**src/rtl/ctrl_pkg.sv**
```systemverilog
// Shared encodings for the multi-cycle control path: FSM states, opcodes,
// ALU function codes and datapath mux select values.
package ctrl_pkg;

    typedef enum logic [3:0] {
        FETCH    = 4'd0,
        DECODE   = 4'd1,
        MEMADR   = 4'd2,
        MEMREAD  = 4'd3,
        MEMWB    = 4'd4,
        MEMWRITE = 4'd5,
        EXECUTER = 4'd6,
        EXECUTEI = 4'd7,
        ALUWB    = 4'd8,
        BEQ      = 4'd9,
        JAL      = 4'd10,
        ILLEGAL  = 4'd11
    } state_t;

    localparam logic [6:0] OP_LW    = 7'b0000011;
    localparam logic [6:0] OP_SW    = 7'b0100011;
    localparam logic [6:0] OP_RTYPE = 7'b0110011;
    localparam logic [6:0] OP_ITYPE = 7'b0010011;
    localparam logic [6:0] OP_BEQ   = 7'b1100011;
    localparam logic [6:0] OP_JAL   = 7'b1101111;

    localparam logic [2:0] ALU_ADD = 3'b000;
    localparam logic [2:0] ALU_SUB = 3'b001;
    localparam logic [2:0] ALU_AND = 3'b010;
    localparam logic [2:0] ALU_OR  = 3'b011;
    localparam logic [2:0] ALU_SLT = 3'b101;

    localparam logic [1:0] ALUOP_ADD   = 2'b00;
    localparam logic [1:0] ALUOP_SUB   = 2'b01;
    localparam logic [1:0] ALUOP_FUNCT = 2'b10;

    localparam logic [1:0] SRCA_PC    = 2'b00;
    localparam logic [1:0] SRCA_OLDPC = 2'b01;
    localparam logic [1:0] SRCA_RS1   = 2'b10;

    localparam logic [1:0] SRCB_REG  = 2'b00;
    localparam logic [1:0] SRCB_IMM  = 2'b01;
    localparam logic [1:0] SRCB_FOUR = 2'b10;

    localparam logic [1:0] RES_ALUOUT    = 2'b00;
    localparam logic [1:0] RES_DATA      = 2'b01;
    localparam logic [1:0] RES_ALURESULT = 2'b10;

    localparam logic [1:0] IMM_I = 2'b00;
    localparam logic [1:0] IMM_S = 2'b01;
    localparam logic [1:0] IMM_B = 2'b10;
    localparam logic [1:0] IMM_J = 2'b11;

    // Immediate format depends on the opcode only, never on the FSM state.
    function automatic logic [1:0] imm_src_of(input logic [6:0] op);
        logic [1:0] imm;
        case (op)
            OP_SW:   imm = IMM_S;
            OP_BEQ:  imm = IMM_B;
            OP_JAL:  imm = IMM_J;
            default: imm = IMM_I;
        endcase
        return imm;
    endfunction

endpackage

```
**src/rtl/alu_decoder.sv**
```systemverilog
// Combinational ALU function decode, shared with the single-cycle core:
// maps ALUOp plus instruction fields to the 3-bit ALUControl code.
module alu_decoder
    import ctrl_pkg::*;
(
    input  logic [1:0] alu_op,
    input  logic [2:0] funct3,
    input  logic       funct7b5,
    input  logic       op5,
    output logic [2:0] alu_control
);

    always_comb begin
        alu_control = ALU_ADD;
        case (alu_op)
            ALUOP_ADD: alu_control = ALU_ADD;
            ALUOP_SUB: alu_control = ALU_SUB;
            ALUOP_FUNCT: begin
                case (funct3)
                    // op5 distinguishes R-type sub from addi with imm[10] set
                    3'b000:  alu_control = (op5 & funct7b5) ? ALU_SUB : ALU_ADD;
                    3'b010:  alu_control = ALU_SLT;
                    3'b110:  alu_control = ALU_OR;
                    3'b111:  alu_control = ALU_AND;
                    default: alu_control = ALU_ADD;
                endcase
            end
            default: alu_control = ALU_ADD;
        endcase
    end

endmodule

```
**src/rtl/multicycle_ctrl.sv**
```systemverilog
// Main Moore control FSM of the multi-cycle RISC-V core: sequences the shared
// ALU and drives all mux selects and write enables per instruction phase.
module multicycle_ctrl
    import ctrl_pkg::*;
#(
    parameter bit HOLD_ON_ILLEGAL = 1'b0
) (
    input  logic       clk,
    input  logic       reset,
    input  logic [6:0] op,
    input  logic [2:0] funct3,
    input  logic       funct7b5,
    input  logic       Zero,
    output logic       PCWrite,
    output logic       AdrSrc,
    output logic       MemWrite,
    output logic       IRWrite,
    output logic       RegWrite,
    output logic [1:0] ResultSrc,
    output logic [1:0] ALUSrcA,
    output logic [1:0] ALUSrcB,
    output logic [2:0] ALUControl,
    output logic [1:0] ImmSrc,
    output logic       IllegalInstr,
    output logic [3:0] StateOut
);

    state_t     state_q, state_d;
    state_t     cur_state;
    logic [1:0] alu_op;
    logic       pc_update;
    logic       branch;
    logic       ir_write_raw;
    logic       reg_write_raw;
    logic       mem_write_raw;

    always_comb begin
        state_d = FETCH;
        case (state_q)
            FETCH:  state_d = DECODE;
            DECODE: begin
                case (op)
                    OP_LW, OP_SW: state_d = MEMADR;
                    OP_RTYPE:     state_d = EXECUTER;
                    OP_ITYPE:     state_d = EXECUTEI;
                    OP_BEQ:       state_d = BEQ;
                    OP_JAL:       state_d = JAL;
                    default:      state_d = ILLEGAL;
                endcase
            end
            MEMADR: begin
                if (op == OP_LW)
                    state_d = MEMREAD;
                else if (op == OP_SW)
                    state_d = MEMWRITE;
                else
                    state_d = FETCH;
            end
            MEMREAD:  state_d = MEMWB;
            MEMWB:    state_d = FETCH;
            MEMWRITE: state_d = FETCH;
            EXECUTER: state_d = ALUWB;
            EXECUTEI: state_d = ALUWB;
            JAL:      state_d = ALUWB;
            ALUWB:    state_d = FETCH;
            BEQ:      state_d = FETCH;
            ILLEGAL:  state_d = HOLD_ON_ILLEGAL ? ILLEGAL : FETCH;
            default:  state_d = FETCH;
        endcase
    end

    always_ff @(posedge clk) begin
        if (reset)
            state_q <= FETCH;
        else
            state_q <= state_d;
    end

    // During reset the outputs present the FETCH decode so the datapath muxes
    // are already steered for the first fetch when reset drops.
    assign cur_state = reset ? FETCH : state_q;

    always_comb begin
        AdrSrc        = 1'b0;
        ResultSrc     = RES_ALUOUT;
        ALUSrcA       = SRCA_PC;
        ALUSrcB       = SRCB_REG;
        alu_op        = ALUOP_ADD;
        pc_update     = 1'b0;
        branch        = 1'b0;
        ir_write_raw  = 1'b0;
        reg_write_raw = 1'b0;
        mem_write_raw = 1'b0;
        IllegalInstr  = 1'b0;
        case (cur_state)
            FETCH: begin
                ir_write_raw = 1'b1;
                ALUSrcA      = SRCA_PC;
                ALUSrcB      = SRCB_FOUR;
                ResultSrc    = RES_ALURESULT;
                pc_update    = 1'b1;
            end
            DECODE: begin
                ALUSrcA = SRCA_OLDPC;
                ALUSrcB = SRCB_IMM;
            end
            MEMADR: begin
                ALUSrcA = SRCA_RS1;
                ALUSrcB = SRCB_IMM;
            end
            MEMREAD: begin
                ResultSrc = RES_ALUOUT;
                AdrSrc    = 1'b1;
            end
            MEMWB: begin
                ResultSrc     = RES_DATA;
                reg_write_raw = 1'b1;
            end
            MEMWRITE: begin
                ResultSrc     = RES_ALUOUT;
                AdrSrc        = 1'b1;
                mem_write_raw = 1'b1;
            end
            EXECUTER: begin
                ALUSrcA = SRCA_RS1;
                ALUSrcB = SRCB_REG;
                alu_op  = ALUOP_FUNCT;
            end
            EXECUTEI: begin
                ALUSrcA = SRCA_RS1;
                ALUSrcB = SRCB_IMM;
                alu_op  = ALUOP_FUNCT;
            end
            ALUWB: begin
                ResultSrc     = RES_ALUOUT;
                reg_write_raw = 1'b1;
            end
            BEQ: begin
                ALUSrcA = SRCA_RS1;
                ALUSrcB = SRCB_REG;
                alu_op  = ALUOP_SUB;
                branch  = 1'b1;
            end
            JAL: begin
                ALUSrcA   = SRCA_OLDPC;
                ALUSrcB   = SRCB_FOUR;
                pc_update = 1'b1;
            end
            ILLEGAL: IllegalInstr = 1'b1;
            default: ;
        endcase
    end

    // Zero feeds PCWrite combinationally so beq resolves within its own cycle.
    assign PCWrite  = (pc_update | (branch & Zero)) & ~reset;
    assign IRWrite  = ir_write_raw & ~reset;
    assign RegWrite = reg_write_raw & ~reset;
    assign MemWrite = mem_write_raw & ~reset;
    assign ImmSrc   = imm_src_of(op);
    assign StateOut = cur_state;

    alu_decoder u_alu_decoder (
        .alu_op      (alu_op),
        .funct3      (funct3),
        .funct7b5    (funct7b5),
        .op5         (op[5]),
        .alu_control (ALUControl)
    );

endmodule

```
**config.mk**
```make
export PLATFORM = ihp-sg13g2
export DESIGN_NAME = multicycle_ctrl
export DESIGN_NICKNAME = d
export VERILOG_FILES = /design/src/rtl/ctrl_pkg.sv /design/src/rtl/alu_decoder.sv /design/src/rtl/multicycle_ctrl.sv
export SDC_FILE = /design/constraint.sdc
export NUM_CORES = 1
export LEC_CHECK = 0
export BUFFER_PORTS_ARGS = -buffer_cell sg13g2_buf_2
export CAP_MARGIN = 40
export CORE_AREA = 18 18 81 84
export CTS_BUF_LIST = sg13g2_buf_4 sg13g2_buf_8
export CTS_CLUSTER_DIAMETER = 40
export DETAILED_ROUTE_END_ITERATION = 10
export DIE_AREA = 0 0 99 102
export PLACE_DENSITY = 0.48
export SYNTH_ARGS = -nofsm -noshare
export SYNTH_HDL_FRONTEND = slang
export SYNTH_SLANG_ARGS = --single-unit
```
**constraint.sdc**
```tcl
create_clock -name clk -period 1.9 [get_ports clk]
set_input_delay 0.095 -clock clk [delete_from_list [all_inputs] [get_ports clk]]
set_output_delay 0.095 -clock clk [all_outputs]
set_load 0.1 [all_outputs]
```
# Yosys cells after proc, flatten, opt, wreduce, memory -nomap -nowiden
# Index checks and enable logic that the tools add are counted.
# totals
regBits,4
input_bits,14
output_inout_bits,21
elab_cells,69
# classes
n_eq_ne,28
mux,20
n_bitwise,8
reduce_logical,12
# ops
cell,count
$pmux W4 S5,2
$eq A4 B3 Y1 const B,6
$eq A4 B4 Y1 const B,5
$eq A4 B2 Y1 const B,4
$pmux W2 S2,4
$eq A7 B6 Y1 const B,2
$eq A7 B7 Y1 const B,2
$pmux W3 S4,1
$reduce_or A2 Y1,6
$eq A4 B1 Y1 const B,2
$logic_not A4 Y1,2
$mux W1,8
$eq A7 B2 Y1 const B,1
$eq A7 B5 Y1 const B,1
$and A1 B1 Y1,6
$eq A3 B3 Y1 const B,2
$mux W3,2
$pmux W2 S3,1
$pmux W3 S2,1
$reduce_or A3 Y1,2
$mux W4,1
$reduce_or A4 Y1,1
$eq A3 B2 Y1 const B,1
$logic_not A3 Y1,1
4 further kinds,4

# Depth between registers and ports, before layout
# Gate-level depths: netlist of run 1.
# logic_depth
word_depth,6
ltp_mapped,6
depth_no_buf,5

# Modules after synthesis
# A second synthesis of run 1 with hierarchy kept.
# hier_totals
hier_cells,98
hier_area_um2,1135.7
# modules_own_cells
module,instances,cells_each,area_per_inst_um2,seq_area_each_um2
multicycle_ctrl,1,89,1048.6,196.0
alu_decoder,1,9,87.1,0.0

# Worst setup path after synthesis of run 1
# OpenSTA, ideal clock, no wires.
# synth_path
kind,register to output
start,register state_q[0]
end,output ResultSrc[0]
arrival_ps,1992
required_ps,1805
slack_ps,-187
stages_incl_launch_ff,5
n_path_buf,1
path_cell_list,dfrbpq_1 > buf_2 > nand2_1 > inv_1 > nor4_1
# synth_between
elab_chain_cells,3
word_cells_on_any_way,4
cone_classes,eq/ne: 1; mux: 2; reduce/logical: 1
# synth_lines
element,line,source
"start, declared",multicycle_ctrl.sv:28,"state_t state_q, state_d;"
"start signal, assigned",multicycle_ctrl.sv:76,state_q <= state_d;
$mux W4 *,multicycle_ctrl.sv:81,assign cur_state = reset ? FETCH : state_q;
net StateOut[0],multicycle_ctrl.sv:25,output logic [3:0] StateOut
$eq A4 B3 Y1 / $logic_not A4 Y1 (equally long branches),multicycle_ctrl.sv:95,case (cur_state)
$pmux W2 S2 *,multicycle_ctrl.sv:95,
"end, declared",multicycle_ctrl.sv:19,"output logic [1:0] ResultSrc,"
# Mark *: on every way through the listed nets, which the timed path passes. The rest lies on a longest branch.

# Worst setup path in the final report of run 1
# layout_path
start,register state_q[3]
end,output PCWrite
# layout_between
elab_chain_cells,6
word_cells_on_any_way,10
cone_classes,eq/ne: 2; mux: 3; bitwise: 3; reduce/logical: 2
# layout_lines
element,line,source
$mux W4 *,multicycle_ctrl.sv:81,
$eq A4 B4 Y1 / $logic_not A4 Y1 (equally long branches),multicycle_ctrl.sv:95,
$reduce_or A2 Y1 (no source line) / $mux W1 (equally long branches),n/a,
$mux W1 / $and A1 B1 Y1 (equally long branches),"multicycle_ctrl.sv:95, multicycle_ctrl.sv:155",
$or A1 B1 Y1 *,multicycle_ctrl.sv:155,assign PCWrite = (pc_update | (branch & Zero)) & ~reset;
$and A1 B1 Y1 *,multicycle_ctrl.sv:155,
"end, declared",multicycle_ctrl.sv:14,"output logic PCWrite,"
# Every way passes the cells marked *; elsewhere a longest branch is shown, timed or not.

==> summary.txt, run 1 <==
CTS Buffer Depth -> 2
Via density -> 5.41
Worst-Margin Slew -> 0.219 ns
Fin cells -> 135
Area growth syn-to-layout -> 36.9%
Initial antenna violation count -> 0
Crit start category -> register
Unrepaired setup endpoints after global routing -> no
Number of CTS-inserted buffers -> 3
Filler cells -> 280
Dpl cells -> 132
Top reg by flops -> state_q
Register area share after synthesis -> 0.188
Tmin final -> 1.36 ns
Top area cells in the synthesized netlist -> dfrbpq_1 (19%), a21oi_1 (9.6%), nor2_1 (6.3%)
Via count -> 730
Setup violation total in the final timing report -> 0
Syn Area/Cell -> 11.1 sq um
Worst-path fanout max -> 8
Origin of the critical flop-to-flop path -> state_q[1]
Clock-pin slew on the worst setup and hold paths -> 0.03 ns
Peak Freq -> 0.735 GHz
Commonest non-fill, non-tap cell in the layout -> buf_2
CTS HTree Levels -> 1
Fin worst setup slack -> 0.539 ns
CP Capture Type -> output port
Initial DRC Count -> 65
Clock sinks -> 4
Hold-fix buffers at CTS -> 0
Worst EP required -> 1.80 ns
Largest registers -> state_q: 4 flops
CTS tree -> built
Yosys top cell by area -> dfrbpq_1
Max-Cap Viols -> 0
Antenna Nets Post-Route -> 0
Die Area -> 10100 sq um
Fin util -> 0.356
CTS resizes -> 0
Die Ht -> 102 um
Final hold violations -> 0
Slew Limit Fails -> 0
Routability cong. -> 0.513
Max-fanout violation count -> 0
Largest net degree at the start of global routing -> 9
Gr ovfl total -> 0
Routed len/inst -> 21.5 um
Part of the cycle the worst path needs -> 0.716
Max reg flops -> 4
Critical path class -> register to output port
Wire length of the first global-routing pass -> 4.91 mm
PortBufs -> 34
Max Clock Skew -> 0.00236 ns
Peak VDD IR -> 5.26 mV
Root Driver -> buf_4
PwrDens -> 490 nW/um^2
Core ar. -> 4010 sq um
Yosys reg bits -> 4
Drt total wl -> 2.90 mm
Tapcells -> 0
Fin Setup TNS -> 0 ns
Slew headroom -> 0.913
Fin area -> 1430 sq um
IO Count -> 35
Commonest non-fill, non-tap cells in the layout -> buf_2 (34), a21oi_1 (11), nor2_1 (9)
Post-CTS Setup Inserts -> 0
Synth Instances -> 94
Critical R2R Capture -> state_q[1]
Unique masters post-synth -> 26
Reg2reg setup slack -> 0.75 ns
Drt pass-1 iters -> 4
Starting density of the core -> 0.260
GRT Util Overall -> 0.0427
Arrival @ worst endpoint -> 1.27 ns
Site Rows -> 17
Clock Latency Late Sink -> 0.15 ns
Post-Syn Area -> 1040 sq um
Share of cells above drive strength 1 -> 0.311
Warnings from Yosys -> 1
Status -> completed
Diode count -> 0
Vias in the first global route -> 817
Final HPWL DP -> 2.50 mm
Pleak -> 165 nW
Worst hold start -> op[5]
Hold WC Path Type -> input pin to register
Die width -> 99 um
Share of the synthesized area in the top cell type -> 0.188
Reg2reg path depth -> 6
Total Nets Final -> 151
Pre-CTS WS -> 0.707 ns
Drc violations -> 0
Post-layout power -> 0.699 mW
End point of the worst hold path -> state_q[1]
Placed inst area -> 1380 sq um
Synth Flop Type -> dfrbpq_1
Hold Slack -> 0.195 ns
Hold Path Cell Cnt -> 4
[layer usage]
metal	up-vias	routed length [um]	track usage
Metal5	-	0	0
Metal4	0	6	0
Metal3	4	1230	0.0647
Metal2	320	1670	0.110
Metal1	406	-	-
[cells in the mapped netlist, types with 4 or more instances]
library cell / number
buf_2: 4
nor3_1: 7
nand3_1: 6
o21ai_1: 5
nor2_1: 9
nand2_1: 7
a21oi_1: 11
dfrbpq_1: 4
inv_1: 7
nor2b_1: 4
nor4_1: 4
and3_1: 4
[layout make-up]
type / count / area [sq um] / share of cell area
Multi-Input combinational cell: 76 / 760 / 0.533
Timing Repair Buffer: 40 / 352 / 0.247
Sequential cell: 4 / 196 / 0.137
Inverter: 8 / 45.4 / 0.0318
Clock buffer: 3 / 43.5 / 0.0305
Tie cell: 4 / 29.0 / 0.0204
[worst max-delay path, cell delays in order (launching register included)]
cell and delay, ns:
dfrbpq_1 0.25, buf_1 0.20, nor2b_1 0.22, a22oi_1 0.09, nor3_1 0.11, buf_2 0.24
[report_power, final]
| group | total [mW] | internal (mW) | switching (mW) |
|---|---|---|---|
| combinational | 0.460 | 0.111 | 0.349 |
| sequential | 0.160 | 0.142 | 0.0182 |
| clock | 0.0792 | 0.0572 | 0.0219 |
[worst max-delay path by stage]
| stage | start | to | slack [ns] |
|---|---|---|---|
| 6_report | state_q[3] | PCWrite | 0.54 |
| 5_1_grt | state_q[3] | PCWrite | 0.45 |
| 4_1_cts | state_q[3] | PCWrite | 0.54 |
| 3_5_place_dp | state_q[3] | PCWrite | 0.71 |
| 3_3_place_gp | state_q[2] | ALUControl[0] | 0.76 |
| 2_1_floorplan | state_q[3] | RegWrite | 0.09 |
[kinds of logic (layout without fill, tap and decap cells)]
kind of cell	Yosys count	in the layout	share of synthesized area
simple gates	52	52	0.474
compound gates	20	20	0.186
buf+inv	13	51	0.0854
flops	4	4	0.188
xor+xnor	3	3	0.0418
other cells	1	4	0.00697
mux	1	1	0.0174
No activity file was read; power rests on OpenSTA's default activity.
==> run 2: changes to the inputs <==
==> constraint.sdc (replaced) <==
create_clock -name clk -period 1.3 [get_ports clk]
set_input_delay 0.065 -clock clk [delete_from_list [all_inputs] [get_ports clk]]
set_output_delay 0.065 -clock clk [all_outputs]
set_load 0.1 [all_outputs]
==> run 2 against run 1 <==
Critical path depth stayed put. Cell count increased by 1.5%. Setup slack got worse by 0.45 ns. Final area up 6.7%. Utilization increased by 2.4 points. Power increased by 53%. Clock power increased by 50%. Sequential power is 52% higher. Via count rose by 1.2%. Die area unchanged. Critical path type unchanged. Global-route usage shrank 0.20 points. Critical endpoint is now ALUControl[0].
==> summary.txt, run 2 (synthesized netlist as in run 1, its figures left out) <==
Status -> completed (unchanged)
Tapcells -> 0 (unchanged)
Unrepaired setup endpoints after global routing -> no (unchanged)
Max-fanout violation count -> 0 (unchanged)
Top reg by flops -> state_q (unchanged)
Wire length of the first global-routing pass -> 4.64 mm (was 4.91 mm)
Family with the most delay on the worst path -> buffers and inverters (unchanged)
Routability cong. -> 0.491 (was 0.513)
IO Count -> 35 (unchanged)
Internal power -> 0.482 mW (was 0.310 mW)
Initial antenna violation count -> 0 (unchanged)
Via density -> 5.39 (was 5.41)
Part of the cycle the worst path needs -> 0.931
Core ar. -> 4010 sq um (unchanged)
Drt total wl -> 2.92 mm (was 2.90 mm)
Initial DRC Count -> 63 (was 65)
Switch share -> 0.549 (was 0.557)
Metal2 wire length -> 1.72 mm (was 1.67 mm)
Pleak -> 160 nW (was 165 nW)
Die Ht -> 102 um (unchanged)
Origin of the critical flop-to-flop path -> state_q[2] (was state_q[1])
Largest net degree at the start of global routing -> 9 (unchanged)
Number of CTS-inserted buffers -> 3 (unchanged)
Slowest cell on the critical path -> dfrbpq_1 (unchanged)
Comb pwr share -> 0.661 (was 0.658)
Gr ovfl total -> 0 (unchanged)
Crit-path max cell delay -> 0.22 ns (was 0.25 ns)
Fin Setup TNS -> 0 ns (unchanged)
CTS tree -> built (unchanged)
Critical path startpoint -> state_q[1] (was state_q[3])
Worst-path fanout max -> 8 (unchanged)
Drc violations -> 0 (unchanged)
Hold WC Path Type -> input pin to register (unchanged)
Slew Limit Fails -> 0 (unchanged)
Commonest non-fill, non-tap cells in the layout -> buf_2 (31), a21oi_1 (11), nor2_1 (9) (was buf_2 (34), a21oi_1 (11), nor2_1 (9))
Metal4 wire length -> 4 um (was 6 um)
Die width -> 99 um (unchanged)
Metal3 WL -> 1.19 mm (was 1.23 mm)
Worst hold start -> op[4] (was op[5])
Final HPWL DP -> 2.53 mm (was 2.50 mm)
Setup violation total in the final timing report -> 0 (unchanged)
Clock Latency Late Sink -> 0.15 ns (about the same)
Clock sinks -> 4 (unchanged)
Tmin final -> 1.21 ns
Post-CTS Setup Inserts -> 0 (unchanged)
Drt pass-1 iters -> 4 (unchanged)
Worst-Margin Slew -> 0.219 ns (about the same)
Fin area -> 1520 sq um (was 1430 sq um)
CTS HTree Levels -> 1 (unchanged)
Hold-fix buffers at CTS -> 0 (unchanged)
Antenna Nets Post-Route -> 0 (unchanged)
CTS Buffer Depth -> 2 (unchanged)
Largest registers -> state_q: 4 flops (unchanged)
Max reg flops -> 4 (unchanged)
Via count -> 739 (was 730)
CTS resizes -> 0 (unchanged)
Area growth syn-to-layout -> 46.2% (was 36.9%)
Root Driver -> buf_4 (unchanged)
PwrDens -> 702 nW/um^2 (was 490 nW/um^2)
Slew headroom -> 0.913 (about the same)
Die Area -> 10100 sq um (unchanged)
Arrival @ worst endpoint -> 1.15 ns (was 1.27 ns)
Commonest non-fill, non-tap cell in the layout -> buf_2 (unchanged)
Share of cells above drive strength 1 -> 0.387 (was 0.311)
Clk pwr share -> 0.111 (was 0.113)
Sequential share of power -> 0.228 (was 0.229)
Diode count -> 0 (unchanged)
Critical path class -> register to output port (unchanged)
PortBufs -> 34 (unchanged)
Site Rows -> 17 (unchanged)
Routed len/inst -> 21.3 um (was 21.5 um)
Max Clock Skew -> 0.00199 ns (was 0.00236 ns)
GRT Util Overall -> 0.0407 (was 0.0427)
Worst EP required -> 1.24 ns (was 1.80 ns)
Starting density of the core -> 0.260 (unchanged)
Placed inst area -> 1460 sq um (was 1380 sq um)
Psw -> 0.587 mW (was 0.389 mW)
Clock-pin slew on the worst setup and hold paths -> 0.03 ns (about the same)
Vias in the first global route -> 763 (was 817)
Peak VDD IR -> 3.40 mV (was 5.26 mV)
CP Capture Type -> output port (unchanged)
Max-Cap Viols -> 0 (unchanged)
Crit start category -> register (unchanged)
Peak Freq -> 0.826 GHz
Final hold violations -> 0 (unchanged)
Critical path buffer and inverter count -> 2 (unchanged)
Worst path cell trace -> buf_1 -> nand2_1 -> nor4_1 -> a21o_1 -> buf_2 (was buf_1 -> nor2b_1 -> a22oi_1 -> nor3_1 -> buf_2)
Total Nets Final -> 152 (was 151)
==> run 2: changes by cell type in the layout (fill, tap and decap cells not counted), sizes merged <==
cell / delta
buf: +1
inv: +1
==> run 2: layout make-up <==
type                            instances  area [sq um]
Multi-Input combinational cell         76           809
Fill cell                             277          2490
Tie cell                                4          29.0
Timing Repair Buffer                   41           385
Inverter                                8          49.0
Sequential cell                         4           201
Clock inverter                          1          5.44
Clock buffer                            3          43.5
==> run 2: stage by stage <==
stage                     hold WS [ns]  power (mW)  cells   util  setup slack (ns)
after floorplan                  0.207       0.827     97      -            -0.159
after CTS                        0.181        1.07    137  0.377            0.0574
after detailed placement         0.337       0.952    133  0.365             0.231
after global placement           0.338       0.953    133  0.365             0.255
final                            0.174        1.07    137  0.380            0.0896
after global routing             0.215        1.13    137  0.380            0.0129
==> run 2: worst reg2reg max path, stage delays in order (launching register included) <==
cell,delay (ns)
dfrbpq_2,0.20
buf_1,0.14
nand2b_1,0.18
nor4_1,0.15
o21ai_1,0.09
a21oi_1,0.10
==> run 2: path summary, 6_finish.rpt <==
kind	slack, ns	endpoint	cells after the start
max	0.09	ALUControl[0]	5
min	0.17	state_q[2]	4
max reg2reg	0.31	state_q[2]	5
min reg2reg	0.43	state_q[2]	3
==> run 2: metal layers <==
metal,global-route usage,share of wire,vias to the layer above
Metal1,-,-,409
Metal2,0.115,0.59,328
Metal3,0.0539,0.41,2
Metal4,0,0.0014,0
Metal5,0,0,-
==> run 2: power groups by stage <==
stage / sequential, mW / combinational (mW) / clock (mW)
6_report: 0.244 / 0.706 / 0.119
5_1_grt: 0.248 / 0.754 / 0.129
4_1_cts: 0.243 / 0.710 / 0.121
3_5_place_dp: 0.245 / 0.707 / 0
3_3_place_gp: 0.245 / 0.708 / 0
2_1_floorplan: 0.231 / 0.597 / 0
==> run 3: changes to the inputs <==
--- a/config.mk
+++ b/config.mk
@@ -5,6 +5,7 @@
 export SDC_FILE = /design/constraint.sdc
 export NUM_CORES = 1
 export LEC_CHECK = 0
+export ABC_CLOCK_PERIOD_IN_PS = 1100
 export BUFFER_PORTS_ARGS = -buffer_cell sg13g2_buf_2
 export CAP_MARGIN = 40
 export CORE_AREA = 18 18 81 84
@@ -12,7 +13,7 @@
 export CTS_CLUSTER_DIAMETER = 40
 export DETAILED_ROUTE_END_ITERATION = 10
 export DIE_AREA = 0 0 99 102
-export PLACE_DENSITY = 0.48
+export PLACE_DENSITY = 0.5
 export SYNTH_ARGS = -nofsm -noshare
 export SYNTH_HDL_FRONTEND = slang
 export SYNTH_SLANG_ARGS = --single-unit
==> constraint.sdc (replaced) <==
create_clock -name clk -period 1.1 [get_ports clk]
set_input_delay 0.055 -clock clk [delete_from_list [all_inputs] [get_ports clk]]
set_output_delay 0.055 -clock clk [all_outputs]
set_load 0.1 [all_outputs]
==> run 3 against run 2 <==
Worst hold slack worse by 0.027 ns. Power is 48% higher. First-iteration DRC count down 33%. Global-route usage up 0.40 points. Critical path depth did not move. Clock power up 24%. Non-clock buffer count is 3 higher. Die area unchanged. Via count grew 4.5%. Critical endpoint is now ALUSrcB[0].
==> summary.txt, run 3 (synthesized netlist as in run 1, its figures left out) <==
Share of cells above drive strength 1 -> 0.464 (was 0.387)
Wire length of the first global-routing pass -> 4.98 mm (was 4.64 mm)
Final HPWL DP -> 2.64 mm (was 2.53 mm)
Post-CTS Setup Inserts -> 0 (unchanged)
Worst EP required -> 1.04 ns (was 1.24 ns)
Pleak -> 150 nW (was 160 nW)
Total Nets Final -> 155 (was 152)
Metal2 wire length -> 1.82 mm (was 1.72 mm)
Die Ht -> 102 um (unchanged)
Vias in the first global route -> 780 (was 763)
Metal3 WL -> 1.32 mm (was 1.19 mm)
Die Area -> 10100 sq um (unchanged)
Number of CTS-inserted buffers -> 3 (unchanged)
Hold Slack -> 0.147 ns (was 0.174 ns)
Final hold violations -> 0 (unchanged)
Initial DRC Count -> 42 (was 63)
Hold-fix buffers at CTS -> 0 (unchanged)
Max reg flops -> 4 (unchanged)
Core ar. -> 4010 sq um (unchanged)
Site Rows -> 17 (unchanged)
Clock sinks -> 4 (unchanged)
CTS HTree Levels -> 1 (unchanged)
Metal4 wire length -> 21 um (was 4 um)
Setup violation total in the final timing report -> 0 (unchanged)
IO Count -> 35 (unchanged)
Worst-Margin Slew -> 0.217 ns (was 0.219 ns)
Critical R2R Capture -> state_q[3] (was state_q[2])
Commonest non-fill, non-tap cell in the layout -> buf_2 (unchanged)
Antenna Nets Post-Route -> 0 (unchanged)
Max-Cap Viols -> 0 (unchanged)
CTS Buffer Depth -> 2 (unchanged)
Diode count -> 0 (unchanged)
CTS tree -> built (unchanged)
Via density -> 5.51 (was 5.39)
Slew Limit Fails -> 0 (unchanged)
Worst-path fanout max -> 8 (unchanged)
Root Driver -> buf_4 (unchanged)
Hold WC Path Type -> input pin to register (unchanged)
Fin cells -> 140 (was 137)
Clock-pin slew on the worst setup and hold paths -> 0.03 ns (about the same)
Part of the cycle the worst path needs -> 0.945
Area growth syn-to-layout -> 81.7% (was 46.2%)
Die width -> 99 um (unchanged)
Via count -> 772 (was 739)
Peak VDD IR -> 3.53 mV (was 3.40 mV)
Clock Latency Late Sink -> 0.16 ns (was 0.15 ns)
Critical path startpoint -> state_q[2] (was state_q[1])
Fin util -> 0.472 (was 0.380)
Reg2reg path depth -> 4 (was 5)
Unrepaired setup endpoints after global routing -> yes (was no)
Fin Setup TNS -> 0 ns (unchanged)
GRT Util Overall -> 0.0446 (was 0.0407)
Critical path class -> register to output port (unchanged)
Peak Freq -> 0.962 GHz
Initial antenna violation count -> 0 (unchanged)
Status -> completed (unchanged)
Slew headroom -> 0.914 (was 0.913)
Fin worst setup slack -> 0.0608 ns (was 0.0896 ns)
Starting density of the core -> 0.260 (unchanged)
Pre-CTS WS -> 0.150 ns (was 0.231 ns)
Arrival @ worst endpoint -> 0.98 ns (was 1.15 ns)
Drt total wl -> 3.16 mm (was 2.92 mm)
Commonest non-fill, non-tap cells in the layout -> buf_2 (25), a21oi_1 (11), buf_16 (9) (was buf_2 (31), a21oi_1 (11), nor2_1 (9))
Hold Path Cell Cnt -> 4 (unchanged)
Largest registers -> state_q: 4 flops (unchanged)
PwrDens -> 836 nW/um^2 (was 702 nW/um^2)
Reg2reg setup slack -> 0.19 ns (was 0.31 ns)
Dpl cells -> 136 (was 133)
CP Capture Type -> output port (unchanged)
End point of the worst hold path -> state_q[2] (unchanged)
Routed len/inst -> 22.5 um (was 21.3 um)
Largest net degree at the start of global routing -> 9 (unchanged)
Drt pass-1 iters -> 4 (unchanged)
Top reg by flops -> state_q (unchanged)
Origin of the critical flop-to-flop path -> state_q[3] (was state_q[2])
Tmin final -> 1.04 ns
Worst hold start -> op[4] (unchanged)
Routability cong. -> 0.495 (was 0.491)
PortBufs -> 34 (unchanged)
Max-fanout violation count -> 0 (unchanged)
Drc violations -> 0 (unchanged)
Gr ovfl total -> 0 (unchanged)
Crit start category -> register (unchanged)
Tapcells -> 0 (unchanged)
Max Clock Skew -> 0.00416 ns (was 0.00199 ns)
-- run 3: cell count changes in the layout (fill, tap and decap cells not counted), moves of 2 or more --
| cell | delta |
|---|---|
| nor2b_1 | -2 |
| buf_2 | -6 |
| nor2b_2 | +2 |
| inv_2 | +2 |
| buf_16 | +9 |
-- run 3: timing repair --
item | CTS | global route
endpoints found under the setup margin | 5 | 9
resized for setup | 3 | 10
pin swaps | 1 | 2
endpoints found under the hold margin | 0 | 0
-- run 3: critical path: stages (launching register included) --
cell and delay [ns]:
dfrbpq_2 0.23, buf_2 0.13, xnor2_1 0.10, a21oi_1 0.09, nor3_2 0.14, buf_16 0.13
-- run 3: cell type report --
class	instances	area [sq um]
inverter	8	47.2
sequential	4	203
clock inverter	1	5.44
clock buffer	3	43.5
multi-input combinational	76	835
timing repair buffer	44	729
tie	4	29.0
fill	247	2120
-- run 3: where the power goes --
part	switching [mW]	internal [mW]
Clock	0.0450	0.102
Sequential	0.0409	0.252
Combinational	0.673	0.470
Total	0.758	0.824
-- run 3: per-stage QoR --
step,cell area [sq um],power (mW)
6_report,1890,1.58
5_1_grt,1890,1.66
4_1_cts,1860,1.57
3_5_place_dp,1790,1.41
3_3_place_gp,1790,1.41
2_1_floorplan,1170,0.979
-- run 3: worst max path at each step --
stage / end / slack, ns / cells after the start
global placement: ALUSrcB[0] / 0.16 / 5
finish: ALUSrcB[0] / 0.06 / 5
CTS: ALUSrcB[0] / 0.01 / 5
floorplan: AdrSrc / -0.35 / 4
global route: ALUSrcB[0] / -0.001 / 5
detailed placement: state_q[3] / 0.15 / 4
-- run 3: layer usage --
layer	global-route usage	share of wire	vias up
Metal5	0	0	-
Metal4	0	0.0067	0
Metal3	0.0632	0.42	5
Metal2	0.121	0.58	353
Metal1	-	-	414
